`src/rtl/arfs_flow_table_ctrl.sv`:
```
`timescale 1ns/1ps
// arfs_flow_table_ctrl: owns the single-port aRFS flow-table RAM.
// It shares the RAM between line-rate lookups and insert/update/delete requests.
// It also sweeps the table to zero after reset.
// Ports:
//   axis_aclk / axis_areset : clock and asynchronous active-high reset
//   lkp_*                   : lookup request (valid/ready, idx, key)
//   rsp_*                   : lookup response, two cycles after acceptance
//   upd_*                   : update request (valid/ready, op, idx, key, qid),
//                             with upd_done/upd_status completion
//   tbl_*                   : RAM port, entry {valid,key,qid}, read latency 1
module arfs_flow_table_ctrl #(
  parameter int unsigned DEPTH      = 256,
  parameter int unsigned IDX_W      = $clog2(DEPTH),
  parameter int unsigned KEY_W      = 96,
  parameter int unsigned QID_W      = 11,
  parameter int unsigned STARVE_MAX = 8
) (
  input  logic                     axis_aclk,
  input  logic                     axis_areset,
  input  logic                     lkp_valid,
  output logic                     lkp_ready,
  input  logic [IDX_W-1:0]         lkp_idx,
  input  logic [KEY_W-1:0]         lkp_key,
  output logic                     rsp_valid,
  output logic                     rsp_hit,
  output logic [QID_W-1:0]         rsp_qid,
  input  logic                     upd_valid,
  output logic                     upd_ready,
  input  logic                     upd_op,
  input  logic [IDX_W-1:0]         upd_idx,
  input  logic [KEY_W-1:0]         upd_key,
  input  logic [QID_W-1:0]         upd_qid,
  output logic                     upd_done,
  output logic [2:0]               upd_status,
  output logic                     tbl_en,
  output logic                     tbl_we,
  output logic [IDX_W-1:0]         tbl_addr,
  output logic [KEY_W+QID_W:0]     tbl_wdata,
  input  logic [KEY_W+QID_W:0]     tbl_rdata
);

  localparam int unsigned ENT_W = 1 + KEY_W + QID_W;
  localparam int unsigned SC_W  = $clog2(STARVE_MAX + 1);

  typedef enum logic [2:0] {S_INIT, S_IDLE, S_RD, S_CMP, S_WR, S_DONE} state_t;

  state_t             state_q, state_d;
  logic [IDX_W-1:0]   init_cnt_q;
  logic [SC_W-1:0]    starve_q, starve_d;
  logic [2:0]         status_q, status_d;
  logic               cap_op_q;
  logic [IDX_W-1:0]   cap_idx_q;
  logic [KEY_W-1:0]   cap_key_q;
  logic [QID_W-1:0]   cap_qid_q;
  logic               lkp_p1_q;
  logic [KEY_W-1:0]   lkp_key_p1_q;
  logic               upd_grant, lkp_fire, upd_fire, upd_wants;

  // Entry fields of the word read back last cycle
  logic               e_valid;
  logic [KEY_W-1:0]   e_key;
  logic [QID_W-1:0]   e_qid;
  logic               upd_match, lkp_match;

  assign e_valid   = tbl_rdata[ENT_W-1];
  assign e_key     = tbl_rdata[QID_W +: KEY_W];
  assign e_qid     = tbl_rdata[QID_W-1:0];
  assign upd_match = e_valid && (e_key == cap_key_q);
  assign lkp_match = e_valid && (e_key == lkp_key_p1_q);
  assign upd_wants = (state_q == S_RD) || (state_q == S_WR);

  // Slot arbitration, RAM port mux and update FSM next state.
  // Port outputs are forced low while reset is held.
  always_comb begin
    state_d   = state_q;
    starve_d  = starve_q;
    status_d  = status_q;
    upd_grant = 1'b0;
    lkp_fire  = 1'b0;
    upd_fire  = 1'b0;
    lkp_ready = 1'b0;
    upd_ready = 1'b0;
    tbl_en    = 1'b0;
    tbl_we    = 1'b0;
    tbl_addr  = '0;
    tbl_wdata = '0;
    if (!axis_areset) begin
      if (state_q == S_INIT) begin
        tbl_en   = 1'b1;
        tbl_we   = 1'b1;
        tbl_addr = init_cnt_q;
        if (init_cnt_q == IDX_W'(DEPTH - 1)) state_d = S_IDLE;
      end else begin
        // A waiting update takes the slot when no lookup competes or lookups have had their quota
        upd_grant = upd_wants && (!lkp_valid || (starve_q == SC_W'(STARVE_MAX)));
        lkp_ready = !upd_grant;
        upd_ready = (state_q == S_IDLE);
        lkp_fire  = lkp_valid && lkp_ready;
        upd_fire  = upd_valid && upd_ready;
        if (upd_grant) begin
          starve_d = '0;
          tbl_en   = 1'b1;
          tbl_we   = (state_q == S_WR);
          tbl_addr = cap_idx_q;
          if ((state_q == S_WR) && !cap_op_q) tbl_wdata = {1'b1, cap_key_q, cap_qid_q};
        end else if (lkp_fire) begin
          tbl_en   = 1'b1;
          tbl_addr = lkp_idx;
          if (upd_wants) starve_d = starve_q + SC_W'(1);
        end
        case (state_q)
          S_IDLE: if (upd_fire) state_d = S_RD;
          S_RD:   if (upd_grant) state_d = S_CMP;
          S_CMP: begin
            if (!cap_op_q) begin
              status_d = !e_valid ? 3'b000 : (upd_match ? 3'b001 : 3'b010);
              state_d  = S_WR;
            end else if (upd_match) begin
              status_d = 3'b011;
              state_d  = S_WR;
            end else begin
              status_d = 3'b100;
              state_d  = S_DONE;
            end
          end
          S_WR:   if (upd_grant) state_d = S_DONE;
          S_DONE: state_d = S_IDLE;
          default: state_d = S_IDLE;
        endcase
      end
    end
  end

  // State, capture, lookup pipeline and registered outputs
  always_ff @(posedge axis_aclk or posedge axis_areset) begin
    if (axis_areset) begin
      state_q      <= S_INIT;
      init_cnt_q   <= '0;
      starve_q     <= '0;
      status_q     <= '0;
      cap_op_q     <= 1'b0;
      cap_idx_q    <= '0;
      cap_key_q    <= '0;
      cap_qid_q    <= '0;
      lkp_p1_q     <= 1'b0;
      lkp_key_p1_q <= '0;
      rsp_valid    <= 1'b0;
      rsp_hit      <= 1'b0;
      rsp_qid      <= '0;
      upd_done     <= 1'b0;
      upd_status   <= '0;
    end else begin
      state_q  <= state_d;
      starve_q <= starve_d;
      status_q <= status_d;
      if (state_q == S_INIT) init_cnt_q <= init_cnt_q + IDX_W'(1);
      if (upd_fire) begin
        cap_op_q  <= upd_op;
        cap_idx_q <= upd_idx;
        cap_key_q <= upd_key;
        cap_qid_q <= upd_qid;
      end
      lkp_p1_q <= lkp_fire;
      if (lkp_fire) lkp_key_p1_q <= lkp_key;
      rsp_valid  <= lkp_p1_q;
      rsp_hit    <= lkp_p1_q && lkp_match;
      rsp_qid    <= (lkp_p1_q && lkp_match) ? e_qid : '0;
      upd_done   <= (state_d == S_DONE);
      upd_status <= (state_d == S_DONE) ? status_d : 3'b000;
    end
  end

endmodule

```
`config.mk`:
```
export PLATFORM = asap7
export DESIGN_NAME = arfs_flow_table_ctrl
export DESIGN_NICKNAME = d
export VERILOG_FILES = /design/src/rtl/arfs_flow_table_ctrl.sv
export SDC_FILE = /design/constraint.sdc
export NUM_CORES = 1
export LEC_CHECK = 0
export BUFFER_PORTS_ARGS = -buffer_cell BUFx4_ASAP7_75t_R
export CAP_MARGIN = 20
export CELL_PAD_IN_SITES_DETAIL_PLACEMENT = 0
export CELL_PAD_IN_SITES_GLOBAL_PLACEMENT = 1
export CORE_MARGIN = 2.5
export CORE_UTILIZATION = 42
export CORNER = TC
export DETAILED_ROUTE_END_ITERATION = 10
export GPL_ROUTABILITY_DRIVEN = 0
export PLACE_DENSITY_LB_ADDON = 0.1
export SYNTH_ARGS = -nofsm -noshare
export SYNTH_HDL_FRONTEND = slang
export SYNTH_SLANG_ARGS = --single-unit
```
`constraint.sdc`:
```
# times in ps, capacitances in fF
create_clock -name axis_aclk -period 1930 [get_ports axis_aclk]
set_input_delay 386 -clock axis_aclk [delete_from_list [all_inputs] [get_ports axis_aclk]]
set_output_delay 386 -clock axis_aclk [all_outputs]
set_load 3 [all_outputs]
```
; ---- Word-level counts from Yosys, hierarchy flattened
; Cells that the tools add are included.
[totals]
register_bits = 248
out_inout_bits = 137
elab_cells = 88
[classes]
n_addsub = 2
n_eq_ne = 9
n_mux = 44
n_bitwise = 2
reduce_logical = 16
[op_table]
columns = cell, n
row1 = $mux W108, 4
row2 = $eq A96 B96 Y1, 2
row3 = $mux W3, 12
row4 = $mux W8, 4
row5 = $mux W1, 17
row6 = $mux W4, 3
row7 = $pmux W3 S4, 1
row8 = $mux W11, 1
row9 = $add A8 B1 Y8 const B, 1
row10 = $eq A8 B8 Y1 const B, 1
row11 = $logic_and A1 B1 Y1, 7
row12 = $eq A3 B2 Y1 const B, 2
row13 = $eq A3 B3 Y1 const B, 2
row14 = $add A4 B1 Y4 const B, 1
row15 = $eq A4 B4 Y1 const B, 1
row16 = $mux W2, 2
row17 = $reduce_and A4 Y1, 1
row18 = $reduce_bool A2 Y1, 2
row19 = $eq A3 B1 Y1 const B, 1
row20 = $logic_not A1 Y1, 3
row21 = $logic_not A3 Y1, 1
row22 = $logic_or A1 B1 Y1, 2
row23 = $not A1 Y1, 2

; ---- Logic depth before layout (Yosys ltp)
; Gate-level depths: netlist of the first run.
[depth]
depth_word = 9
mapped_depth = 10
ltp_nobuf = 7

; ---- Worst setup path after synthesis of the first run
; Ideal clock, no wire load.
[synth_timing]
path_type = input port to output port
from = input axis_areset
to = output tbl_en
t_arrival_ps = 1279.9
setup_slack_ps = 264.1
cell_stages = 2
n_path_buf = 0
cell_sequence = INVx1 -> OA21x2
[synth_via]
elab_chain_cells = 1
[synth_rtl]
columns = item, line_no
row1 = start: declaration, 20  ; input logic axis_areset,
row2 = $mux W1, 88  ; if (!axis_areset) begin
row3 = end: declaration, 36  ; output logic tbl_en,
; No other way between the ends.

; ---- Worst setup path after layout of the first run
[layout_timing]
from = input lkp_valid
to = output tbl_addr[5]
[layout_via]
elab_chain_cells = 9
[layout_rtl]
columns = item, line_no
row1 = start: declaration, 21  ; input logic lkp_valid,
row2 = $logic_not A1 Y1, 96  ; upd_grant = upd_wants && (!lkp_valid || (starve_q == SC_W'(STARVE_MAX)));
row3 = $logic_or A1 B1 Y1, 96
row4 = $logic_and A1 B1 Y1, 96
row5 = $logic_not A1 Y1, 97  ; lkp_ready = !upd_grant;
row6 = $logic_and A1 B1 Y1, 99  ; lkp_fire = lkp_valid && lkp_ready;
row7 = $mux W8, 107  ; end else if (lkp_fire) begin
row8 = $mux W8 (*), 101  ; if (upd_grant) begin
row9 = $mux W8 (*), 89  ; if (state_q == S_INIT) begin
row10 = $mux W8 (*), 88
row11 = end: declaration, 38  ; output logic [IDX_W-1:0] tbl_addr,
; Every way passes the cells marked *; elsewhere a longest branch is shown, timed or not.

==> out/summary.log, run 1 <==
INFO  status         status=finished clean
INFO  placed_design  placedCellCount=2117
INFO  min_path       hold_path.startpoint=lkp_p1_q
INFO  route          drt-m2-wl=2550um
INFO  power          power.share.clock=15.5%
INFO  finish         final_cells=2145
INFO  power          peak_vdd_ir=2.05mV
INFO  setup_path     worstReg2RegEnd=lkp_key_p1_q[37]
INFO  clocking       clkLatencyLatePin=89ps
INFO  timing         timing.hold.ws=67.8ps
INFO  route          routed-wl-m4=1110um
INFO  route          post_drt_wl_per_cell=3.55um
INFO  floorplan      die_width=26.9um
INFO  setup_path     cp-startpoint=lkp_valid
INFO  clocking       tritoncts=built
INFO  power          combinationalPowerShare=39.1%
INFO  timing         timing.fmax=0.877GHz
INFO  timing         relSlewSlack=3.86%
INFO  min_path       hold_path.class=reg -> reg
INFO  timing         timing_max_transition_violations_final=0
INFO  setup_path     cp_max_fo=51
INFO  setup_path     timing.reg2reg.worst_path_depth=9
INFO  logic_synthesis synth_seq_area_share=46.7%
INFO  route          detailedRoute.firstPassIterationCount=4
INFO  floorplan      core-area=471um2
INFO  power          power.internal=511uW
INFO  floorplan      floorplan.io_pins=469
INFO  grt            first_pass_grt_wire_length=10300um
INFO  timing         final_hold_viol_count=0
INFO  power          sequentialPowerShare=45.3%
INFO  run            drv.max_cap_violation_count=0
INFO  finish         layout-area-overhead-vs-synth=32.6%
INFO  clocking       post_cts_hold_buffer_count=0
INFO  clocking       clkTransAtPathRegs=15ps
INFO  setup_path     critPathTopFamily=buffers and inverters
INFO  power          switching_share=35.0%
INFO  setup_path     cp_slowest_stage_delay=98ps
INFO  logic_synthesis synth.lib_cells_used.distinct=43
INFO  finish         stdcell_area=267um2
INFO  floorplan      die_area=723um2
INFO  clocking       cts-resized-gates=0
INFO  min_path       whs_endpoint=rsp_valid
INFO  logic_synthesis syn_area=201um2
INFO  timing         setup_violations=0
INFO  setup_path     worstPathArrival=755ps
INFO  logic_synthesis yosys.area_share.xor_xnor=8.19%
INFO  setup_path     critPathBufInv=4
INFO  clocking       post_cts.repair.setup_buffers=0
INFO  timing         final_min_period_over_clock_period=59.1%
INFO  logic_synthesis yosys_warnings=1
INFO  setup_path     path_class=in -> out
INFO  grt            grtUsageTotal=12.1%
INFO  clocking       cts_buffers=16
INFO  setup_path     timing.critical_path.required=1544ps
INFO  route          postRouteWirelength=7610um
INFO  timing         rsz0062_at_grt=false
INFO  logic_synthesis synth-compound-area-share=19.6%
INFO  finish         final_net_count=2308
INFO  clocking       cts.sinks=248
INFO  timing         setup_total_negative_slack=0ps
INFO  setup_path     critPathSlowestCell=NAND2x2
INFO  floorplan      initial_utilization=42.7%
INFO  setup_path     worst_setup_path_end_kind=output port
INFO  logic_synthesis share_of_synthesized_registers_carrying_an_async_set_or_reset=100%
INFO  setup_path     critical_path.reg2reg.startpoint=starve_q[2]
INFO  logic_synthesis post_synth.cell_area_avg=0.155um2
INFO  placed_design  detailed_place.area=260um2
INFO  clocking       root_buffer_cell=BUFx8
INFO  clocking       htreeDepth=1
INFO  finish         most-common-layout-cells=468 x BUFx4, 248 x DFFASRHQNx1, 248 x TIEHIx1
INFO  placed_design  dp_hpwl=6390um
INFO  finish         drive_gt1_share=44.3%
INFO  logic_synthesis post_synth_and_or_nand_nor_area_fraction=21.6%
INFO  min_path       worst_hold_path.num_cells=1
INFO  finish         layout.cells.most_common=BUFx4
INFO  logic_synthesis ys_ff_latch=248
INFO  logic_synthesis ys.flop_type=DFFASRHQNx1
INFO  route          detail_route.drc_violations=0
INFO  timing         fin_crit=1141ps
INFO  logic_synthesis yosysTopAreaCell=DFFASRHQNx1
INFO  route          num_vias=16305
INFO  route          drt-initial-drc-count=380
INFO  logic_synthesis largest_cells_by_area_after_synthesis=DFFASRHQNx1 47%, OA21x2 12%, NAND2x1 9.5%
INFO  power          p_leak=0.210uW
INFO  route          m3_length=3100um
INFO  logic_synthesis synth_fa_ha_area_share=0.0652%
INFO  setup_path     timing.critical_path.cells=BUFx4 -> INVx2 -> AO31x2 -> MAJx2 -> AOI21x1 -> NAND2x2 -> INVx2 -> AO222x2 -> BUFx4
INFO  power          power_density=2950nW/um2
INFO  power          final_total_power=787uW
INFO  power          total_switching_power=276uW
INFO  logic_synthesis netlist.area_leader.share=46.7%
INFO  floorplan      placement_rows=80
INFO  grt            grt_pass1_vias=14223
INFO  placed_design  io_buffers=468
INFO  logic_synthesis synth_comb_area_leader=simple AND/OR/NAND/NOR gates
INFO  logic_synthesis synthesis.instances=1300
INFO  clocking       clock_path_buffers=3
INFO  grt            grt_overflow=0
INFO  route          vias_per_cell=7.60
INFO  finish         diodes=0
INFO  route          ant_nets=0
INFO  floorplan      dieHeight=26.9um
INFO  timing         timing.clock.skew=8.82ps
INFO  timing         worst_slew_pin_slew=308ps
INFO  grt            maximum_number_of_pins_on_one_net_before_global_route_repair=187
INFO  setup_path     reg2reg_slack=1305ps
INFO  setup_path     crit_path_start_kind=primary input
[final cells by class]
cell class,instances,area (um2)
repair buffers,477,49.1
clock buffers,23,6.12
tie cells,248,10.8
well taps,160,4.67
fillers,2673,204
clock inverters,4,0.306
flip-flops and latches,248,94.0
inverters,54,2.43
multi-input cells,931,99.4
[worst register-to-register path, delay by kind of cell (launching register included)]
family / cells / stage delay, ps
and+or+nand+nor: 2 / 128
AOI/OAI and AO/OA: 3 / 88
adders and majority gates: 1 / 28
DFF: 1 / 65
buffers and inverters: 3 / 295
[power by group through the flow]
stage | clock network, uW | logic [uW] | registers [uW]
after floorplan | 0 | 256 | 331
after global placement | 0 | 301 | 358
after detailed placement | 0 | 304 | 358
after CTS | 123 | 305 | 355
after global routing | 128 | 320 | 360
final | 122 | 308 | 357
[synthesized netlist by cell type (18+ instances only)]
cell and number:
XNOR2x2 34, OA21x2 227, INVx1 52, AND4x1 21
AO22x1 19, DFFASRHQNx1 248, XOR2x2 60, NOR2x1 149
OR4x1 28, NAND2x1 219, OAI22x1 18, AO21x1 44
BUFx2 49
[state kept, by name (all words and copies together), names as in the netlist]
| signal | count |
|---|---|
| init_cnt_q | 8 |
| upd_done | 1 |
| cap_op_q | 1 |
| lkp_p1_q | 1 |
| cap_idx_q | 8 |
| status_q | 3 |
| starve_q | 4 |
| cap_key_q | 96 |
| rsp_hit | 1 |
| rsp_qid | 11 |
| state_q | 3 |
| upd_status | 3 |
| cap_qid_q | 11 |
| lkp_key_p1_q | 96 |
| rsp_valid | 1 |
[worst max path at each step]
stage / end / slack, ps / cells past startpoint
CTS: tbl_addr[5] / 780 / 9
global placement: tbl_addr[7] / 788 / 9
detailed placement: tbl_addr[5] / 778 / 9
global route: tbl_addr[1] / 770 / 9
floorplan: tbl_en / 264 / 2
finish: tbl_addr[5] / 789 / 9
[logic make-up after synthesis]
logic type	count (synthesis)
other	1
buffers and inverters	120
adders and majority gates	1
DFF	248
AOI/OAI and AO/OA	357
and+or+nand+nor	471
xor gates and xnor gates	102
[per-stage QoR]
step           setup slack [ps]  util (%)
2_1_floorplan               264         -
3_3_place_gp                788      55.2
3_5_place_dp                778      55.2
4_1_cts                     780      56.6
5_1_grt                     770      56.6
6_report                    789      56.6
[per-layer routing]
metal	GRT usage, %	vias to the layer above
M1	-	5508
M2	25.1	9100
M3	20.5	1309
M4	6.91	380
M5	7.74	6
M6	0	2
M7	0	-
Power figures use the tool's default switching activity.
==> run 2, diff against run 1 <==
--- a/config.mk
+++ b/config.mk
@@ -5,12 +5,13 @@
 export SDC_FILE = /design/constraint.sdc
 export NUM_CORES = 1
 export LEC_CHECK = 0
+export ABC_AREA = 1
 export BUFFER_PORTS_ARGS = -buffer_cell BUFx4_ASAP7_75t_R
 export CAP_MARGIN = 20
 export CELL_PAD_IN_SITES_DETAIL_PLACEMENT = 0
 export CELL_PAD_IN_SITES_GLOBAL_PLACEMENT = 1
 export CORE_MARGIN = 2.5
-export CORE_UTILIZATION = 42
+export CORE_UTILIZATION = 38
 export CORNER = TC
 export DETAILED_ROUTE_END_ITERATION = 10
 export GPL_ROUTABILITY_DRIVEN = 0
==> constraint.sdc (replaced) <==
# times in ps, capacitances in fF
create_clock -name axis_aclk -period 1011 [get_ports axis_aclk]
set_input_delay 202.2 -clock axis_aclk [delete_from_list [all_inputs] [get_ports axis_aclk]]
set_output_delay 202.2 -clock axis_aclk [all_outputs]
set_load 3 [all_outputs]
==> run 2 against run 1 <==
Critical path depth is 3 lower; register-to-register slack worse by 820 ps; via count is 8.8% higher; worst hold slack worse by 16 ps; cell count increased by 16%; first-iteration DRC count fell by 1.1%; routed wire length grew 5.1%; combinational power increased by 120%; flip-flop and latch count unchanged; design area up 7.3%; critical endpoint is now tbl_wdata[24].
==> out/summary.log, run 2 <==
INFO  floorplan      initial_utilization=38.4% [-4.3 points]
INFO  finish         final_cells=2495 [+16%]
INFO  timing         worst_slew_pin_slew=280ps [-27.2 ps]
INFO  finish         layout-area-overhead-vs-synth=28.3%
INFO  setup_path     critPathTopFamily=buffers and inverters
INFO  finish         most-common-layout-cells=468 x BUFx4, 248 x DFFASRHQNx1, 248 x TIEHIx1
INFO  setup_path     timing.reg2reg.worst_path_depth=8 [-1]
INFO  setup_path     critical_path.reg2reg.startpoint=state_q[1]
INFO  grt            grtUsageTotal=10.9% [-1.2 points]
INFO  setup_path     reg2reg_slack=483ps [-822 ps]
INFO  logic_synthesis yosys.cell_count.top_type=DFFASRHQNx1
INFO  timing         relSlewSlack=12.4% [+8.5 points]
INFO  clocking       root_buffer_cell=BUFx8
INFO  run            drv.max_cap_violation_count=0 [unchanged]
INFO  timing         setup_total_negative_slack=0ps [unchanged]
INFO  clocking       cts_buffers=17 [+1]
INFO  route          ant_nets=0 [unchanged]
INFO  timing         fin_crit=755ps
INFO  setup_path     cp_slowest_stage_delay=116ps [+18 ps]
INFO  grt            grt_overflow=0 [unchanged]
INFO  placed_design  detailed_place.area=280um2 [+7.5%]
INFO  finish         multi_input_comb_area=112um2 [+13%]
INFO  floorplan      placement_rows=89 [+11%]
INFO  finish         finalCoreUtilization=49.3% [-7.4 points]
INFO  status         status=finished clean
INFO  logic_synthesis post_synth.cell_area_avg=0.136um2 [-12%]
INFO  floorplan      die_width=29.2um [+8.7%]
INFO  finish         stdcell_area=286um2 [+7.3%]
INFO  finish         reg.largest.list=cap_key_q x96, lkp_key_p1_q x96
INFO  logic_synthesis share_of_synthesized_registers_carrying_an_async_set_or_reset=100% [unchanged]
INFO  clocking       post_cts_hold_buffer_count=0 [unchanged]
INFO  min_path       whs_endpoint=rsp_valid
INFO  timing         timing_max_transition_violations_final=0 [unchanged]
INFO  floorplan      core-area=581um2 [+23%]
INFO  logic_synthesis yosysTopAreaCell=DFFASRHQNx1
INFO  timing         timing.clock.skew=9.18ps [+0.356 ps]
INFO  clocking       htreeDepth=1 [unchanged]
INFO  clocking       cts-resized-gates=0 [unchanged]
INFO  logic_synthesis synthesis.instances=1646 [+27%]
INFO  timing         setup_violations=0 [unchanged]
INFO  clocking       clkLatencyLatePin=88ps [about the same]
INFO  route          vias_per_cell=7.11 [-6.5%]
INFO  timing         final_hold_viol_count=0 [unchanged]
INFO  logic_synthesis netlist.area_leader.share=42.1% [-4.6 points]
INFO  setup_path     path_class=in -> out
INFO  route          detailedRoute.firstPassIterationCount=4 [unchanged]
INFO  logic_synthesis syn_area=223um2 [+11%]
INFO  logic_synthesis post_synth_top_cells=248 x DFFASRHQNx1, 229 x NOR2x1, 198 x INVx1
INFO  timing         final_min_period_over_clock_period=74.7%
INFO  grt            grt_pass1_vias=16534 [+16%]
INFO  placed_design  placedCellCount=2465 [+16%]
INFO  logic_synthesis synth_seq_area_share=42.1% [-4.6 points]
INFO  floorplan      die_area=855um2 [+18%]
INFO  finish         drive_gt1_share=36.2% [-8.1 points]
INFO  placed_design  dp_hpwl=6580um [+3.0%]
INFO  clocking       post_cts.repair.setup_buffers=0 [unchanged]
INFO  finish         diodes=0 [unchanged]
INFO  min_path       hold_path.class=reg -> reg
INFO  power          peak_vdd_ir=1.45mV [-29%]
INFO  logic_synthesis synth.lib_cells_used.distinct=41 [-4.7%]
INFO  power          power_density=5210nW/um2 [+77%]
INFO  finish         register_area=94.0um2 [unchanged]
INFO  clocking       clkTransAtPathRegs=15ps [about the same]
INFO  floorplan      dieHeight=29.2um [+8.7%]
INFO  route          postRouteWirelength=8000um [+5.1%]
INFO  route          num_vias=17741 [+8.8%]
INFO  setup_path     worst_setup_path_end_kind=output port
INFO  setup_path     most_used_cell_along_the_critical_path=BUFx4
INFO  clocking       clock_path_buffers=3 [unchanged]
INFO  route          detail_route.drc_violations=0 [unchanged]
INFO  clocking       tritoncts=built
INFO  logic_synthesis ys_ff_latch=248 [unchanged]
INFO  logic_synthesis largest_cells_by_area_after_synthesis=DFFASRHQNx1 42%, NOR2x1 9.0%, AO21x1 7.1%
INFO  finish         layout.cells.most_common=BUFx4
INFO  timing         rsz0062_at_grt=false
INFO  setup_path     worstPathArrival=553ps [-202 ps]
INFO  route          post_drt_wl_per_cell=3.21um [-9.6%]
INFO  logic_synthesis yosys_warnings=1 [unchanged]
INFO  grt            maximum_number_of_pins_on_one_net_before_global_route_repair=93 [-50%]
INFO  floorplan      floorplan.io_pins=469 [unchanged]
INFO  power          p_leak=0.222uW [+5.8%]
INFO  timing         timing.fmax=1.32GHz
INFO  setup_path     timing.critical_path.required=809ps [-735 ps]
INFO  setup_path     worstReg2RegEnd=lkp_key_p1_q[48]
INFO  finish         num-fill-cells=3275 [+23%]
INFO  min_path       hold_path.startpoint=lkp_p1_q
INFO  setup_path     timing.critical_path.cells=BUFx4 -> INVx4 -> AND5x2 -> BUFx6f -> AND2x2 -> BUFx4
INFO  logic_synthesis ys.flop_type=DFFASRHQNx1
INFO  route          drt-initial-drc-count=376 [-1.1%]
INFO  finish         final_net_count=2640 [+14%]
INFO  setup_path     crit_path_start_kind=primary input
INFO  grt            first_pass_grt_wire_length=11100um [+7.7%]
INFO  clocking       cts.sinks=248 [unchanged]
INFO  setup_path     critPathBufInv=4 [unchanged]
INFO  min_path       worst_hold_path.num_cells=1 [unchanged]
INFO  setup_path     critPathSlowestCell=AND5x2
INFO  placed_design  io_buffers=468 [unchanged]
INFO  setup_path     cp_max_fo=73 [+43%]
[run 2: cell count changes in the layout (fill, tap and decap cells not counted), sizes merged, moves of 106 or more]
cell,before,now
AND2,16,147
NAND2,220,114
INV,58,204
OA21,227,10
AND3,2,139
AO21,44,227
[run 2: metal layers]
metal  track usage [%]  wire length (um)
M5                7.01               900
M4                5.94              1060
M2                22.1              2740
M3                19.2              3300
M7                   0                 0
M6                   0                 0
[run 2: layout make-up]
type                    instances  share of cell area [%]
clock buffers                  25                    2.06
clock inverters                 3                  0.0865
inverters                     201                    3.10
multi-input cells            1113                    39.1
flip-flops and latches        248                    32.8
well taps                     178                    1.81
tie cells                     248                    3.79
repair buffers                479                    17.2
[run 2: cells by family (layout without fill, tap and decap cells)]
group                     count (synthesis)  count (layout)  synth area share (%)
AOI/OAI and AO/OA                       350             350                  16.5
xor gates and xnor gates                 93              93                  6.68
and+or+nand+nor                         670             670                  26.9
buffers and inverters                   284             708                  7.74
other                                     1             248                0.0196
DFF                                     248             248                  42.1
[run 2: worst max-delay path by stage]
stage / start / endpoint / slack (ps) / depth (start not counted)
5_1_grt: axis_areset / tbl_wdata[24] / 235 / 6
3_5_place_dp: axis_areset / tbl_wdata[24] / 244 / 6
6_report: axis_areset / tbl_wdata[24] / 256 / 6
3_3_place_gp: axis_areset / tbl_wdata[24] / 248 / 6
2_1_floorplan: axis_areset / tbl_we / 51 / 4
4_1_cts: axis_areset / tbl_wdata[24] / 244 / 6
[run 2: power breakdown]
part	internal (uW)	total, uW	switching [uW]	leakage [uW]
logic	349	672	322	0.171
clock network	121	229	108	0.00922
registers	459	591	132	0.0414
total	929	1490	562	0.222
[run 2: metrics by stage]
| step | hold slack (ps) | setup slack, ps | power (uW) |
|---|---|---|---|
| floorplan | 50.5 | 50.8 | 1140 |
| global placement | 51.8 | 248 | 1260 |
| detailed placement | 52.6 | 244 | 1260 |
| CTS | 52.1 | 244 | 1490 |
| global route | 53.7 | 235 | 1550 |
| finish | 51.9 | 256 | 1490 |
[run 2: worst reg2reg max path: cells and delay by family (launching register included)]
family / cells / stage delay, ps
flip-flops: 1 / 87
AND/OR/NAND/NOR: 5 / 132
buffers and inverters: 1 / 191
AO/OA/AOI/OAI: 2 / 95
==> run 3, diff against run 2 <==
--- a/config.mk
+++ b/config.mk
@@ -11,7 +11,7 @@
 export CELL_PAD_IN_SITES_DETAIL_PLACEMENT = 0
 export CELL_PAD_IN_SITES_GLOBAL_PLACEMENT = 1
 export CORE_MARGIN = 2.5
-export CORE_UTILIZATION = 38
+export CORE_UTILIZATION = 42
 export CORNER = TC
 export DETAILED_ROUTE_END_ITERATION = 10
 export GPL_ROUTABILITY_DRIVEN = 0
==> constraint.sdc (replaced) <==
# times in ps, capacitances in fF
create_clock -name axis_aclk -period 720 [get_ports axis_aclk]
set_input_delay 144 -clock axis_aclk [delete_from_list [all_inputs] [get_ports axis_aclk]]
set_output_delay 144 -clock axis_aclk [all_outputs]
set_load 3 [all_outputs]
==> run 3 against run 2 <==
The run now ends with slew limit unresolved; non-clock buffer count increased by 1; sequential share of layout area shrank 0.053 points; routed wire length decreased by 2.5%; clock power is 52% higher; combinational power rose by 40%; cell count decreased by 0.36%; sequential power rose by 40%; global-route usage grew 0.61 points; clock-buffer cell count rose by 2; critical endpoint is now tbl_wdata[62].
==> out/summary.log, run 3 (same netlist as run 2, synthesis figures left out) <==
INFO  setup_path     crit_path_start_kind=flip-flop
INFO  route          drt-m2-wl=2620um [-4.3%]
INFO  route          drt-initial-drc-count=499 [+33%]
INFO  timing         timing.clock.skew=10.0ps [+0.856 ps]
INFO  run            drv.max_cap_violation_count=0 [unchanged]
INFO  finish         reg.largest.list=cap_key_q x96, lkp_key_p1_q x96
INFO  timing         setup_violations=0 [unchanged]
INFO  power          peak_vdd_ir=2.29mV [+58%]
INFO  finish         layout-area-overhead-vs-synth=28.5%
INFO  power          total_switching_power=789uW [+40%]
INFO  route          highest-signal-layer=M6
INFO  timing         rsz0062_at_grt=false
INFO  route          postRouteWirelength=7800um [-2.5%]
INFO  power          combinationalPowerShare=44.5% [-0.5 points]
INFO  setup_path     worst_setup_path_end_kind=output port
INFO  clocking       tritoncts=built
INFO  grt            grtUsageTotal=11.5% [+0.61 points]
INFO  setup_path     worstPathArrival=441ps [-112 ps]
INFO  status         status=finished with violations
INFO  min_path       worst_hold_path.num_cells=1 [unchanged]
INFO  power          power.share.clock=16.4% [+1.0 points]
INFO  timing         setup_total_negative_slack=0ps [unchanged]
INFO  clocking       cts.sinks=248 [unchanged]
INFO  clocking       clkLatencyLatePin=90ps [+2 ps]
INFO  timing         final_hold_viol_count=0 [unchanged]
INFO  route          detail_route.drc_violations=0 [unchanged]
INFO  timing         timing.hold.ws=54.1ps [+2.20 ps]
INFO  setup_path     worstReg2RegEnd=lkp_key_p1_q[41]
INFO  floorplan      floorplan.io_pins=469 [unchanged]
INFO  finish         drive_gt1_share=36.2% [about the same]
INFO  clocking       cts-resized-gates=0 [unchanged]
INFO  finish         final_net_count=2641 [+0.038%]
INFO  grt            maximum_number_of_pins_on_one_net_before_global_route_repair=159 [+71%]
INFO  clocking       post_cts.repair.setup_buffers=0 [unchanged]
INFO  power          power.internal=1330uW [+43%]
INFO  timing         worst_slew_pin_slew=482ps [+201 ps]
INFO  floorplan      die_width=28.1um [-4.0%]
INFO  status         failed_checks=slew limit
INFO  timing         timing.fmax=1.71GHz
INFO  power          switching_share=37.2% [-0.47 points]
INFO  clocking       clock_path_buffers=3 [unchanged]
INFO  clocking       clkTransAtPathRegs=16ps [about the same]
INFO  floorplan      die_area=787um2 [-7.9%]
INFO  route          ant_nets=0 [unchanged]
INFO  timing         timing_max_transition_violations_final=106 [+106]
INFO  floorplan      dieHeight=28.1um [-4.0%]
INFO  clocking       htreeDepth=1 [unchanged]
INFO  min_path       whs_endpoint=rsp_valid
INFO  floorplan      core-area=522um2 [-10%]
INFO  finish         diodes=0 [unchanged]
INFO  min_path       hold_path.startpoint=lkp_p1_q
INFO  setup_path     timing.critical_path.required=576ps [-233 ps]
INFO  floorplan      placement_rows=84 [-5.6%]
INFO  power          sequentialPowerShare=39.1% [-0.5 points]
INFO  timing         fin_crit=585ps
INFO  grt            first_pass_grt_wire_length=10800um [-2.4%]
INFO  clocking       cts_buffers=17 [unchanged]
INFO  setup_path     path_class=reg -> out
INFO  route          num_vias=17848 [+0.60%]
INFO  setup_path     timing.reg2reg.worst_path_depth=7 [-1]
INFO  route          post_drt_wl_per_cell=3.14um [-2.2%]
INFO  timing         relSlewSlack=-50.6% [-63 points]
INFO  route          detailedRoute.firstPassIterationCount=6 [+2]
INFO  setup_path     reg2reg_slack=149ps [-334 ps]
INFO  route          vias_per_cell=7.18 [+0.97%]
INFO  finish         layout.cells.most_common=BUFx4
INFO  floorplan      initial_utilization=42.8% [+4.4 points]
INFO  placed_design  dp_hpwl=6370um [-3.3%]
INFO  clocking       post_cts_hold_buffer_count=0 [unchanged]
INFO  setup_path     cp_max_fo=108 [+48%]
INFO  route          routed-wl-m4=1080um [+2.2%]
INFO  route          m3_length=3220um [-2.5%]
INFO  clocking       root_buffer_cell=BUFx8
INFO  min_path       hold_path.class=reg -> reg
INFO  power          power_density=7380nW/um2 [+42%]
INFO  timing         final_min_period_over_clock_period=81.2%
INFO  power          final_total_power=2120uW [+42%]
INFO  placed_design  io_buffers=468 [unchanged]
INFO  setup_path     critical_path.reg2reg.startpoint=state_q[1]
INFO  grt            grt_overflow=0 [unchanged]
INFO  grt            grt_pass1_vias=15858 [-4.1%]
INFO  finish         most-common-layout-cells=468 x BUFx4, 248 x DFFASRHQNx1, 248 x TIEHIx1
INFO  power          p_leak=0.222uW [+0.19%]
-- run 3: changes by cell type in the layout (fill, tap and decap cells not counted), sizes merged --
cell	previous run	this run
BUF	504	507
CKINVDC	0	1
INV	204	201
-- run 3: per-layer routing --
layer,global-route usage (%),up-vias
M1,-,6382
M2,23.6,9804
M3,20.1,1301
M4,6.11,355
M5,7.42,6
M6,0,0
M7,0,-
-- run 3: worst max-delay path by stage --
stage | start | end | slack (ps)
global placement | lkp_valid | tbl_wdata[66] | 182
floorplan | axis_areset | tbl_we | 19
detailed placement | lkp_valid | tbl_wdata[62] | 176
global route | starve_q[2] | tbl_wdata[58] | 125
CTS | state_q[1] | tbl_addr[5] | 152
finish | starve_q[2] | tbl_wdata[62] | 135
-- run 3: power by group through the flow --
| stage | sequential (uW) | clock [uW] | combinational (uW) |
|---|---|---|---|
| final | 828 | 347 | 943 |
| after global routing | 840 | 364 | 983 |
| after CTS | 827 | 351 | 938 |
| after detailed placement | 834 | 0 | 933 |
| after global placement | 833 | 0 | 928 |
| after floorplan | 805 | 0 | 797 |
-- run 3: metrics by stage --
step / util (%) / area, um2 / cells / setup WS, ps
6_report: 55.0 / 287 / 2486 / 135
2_1_floorplan: - / 234 / 1893 / 19.3
3_5_place_dp: 53.6 / 280 / 2458 / 176
3_3_place_gp: 53.6 / 280 / 2458 / 182
5_1_grt: 55.0 / 287 / 2486 / 125
4_1_cts: 55.0 / 287 / 2486 / 152
-- run 3: cell type report --
type / count / area, um2
repair buffers: 480 / 49.2
well taps: 168 / 4.90
tie cells: 248 / 10.8
clock inverters: 1 / 0.350
inverters: 201 / 8.89
flip-flops and latches: 248 / 94.0
fillers: 2952 / 235
clock buffers: 27 / 6.71
multi-input cells: 1113 / 112
-- run 3: worst max-delay path: stages, from the launching register on --
cell and delay [ps]:
DFFASRHQNx1 73, INVx1 17, NOR2x1 14, AO21x1 32
AND5x2 42, BUFx6f 44, AND2x2 46, BUFx4 28
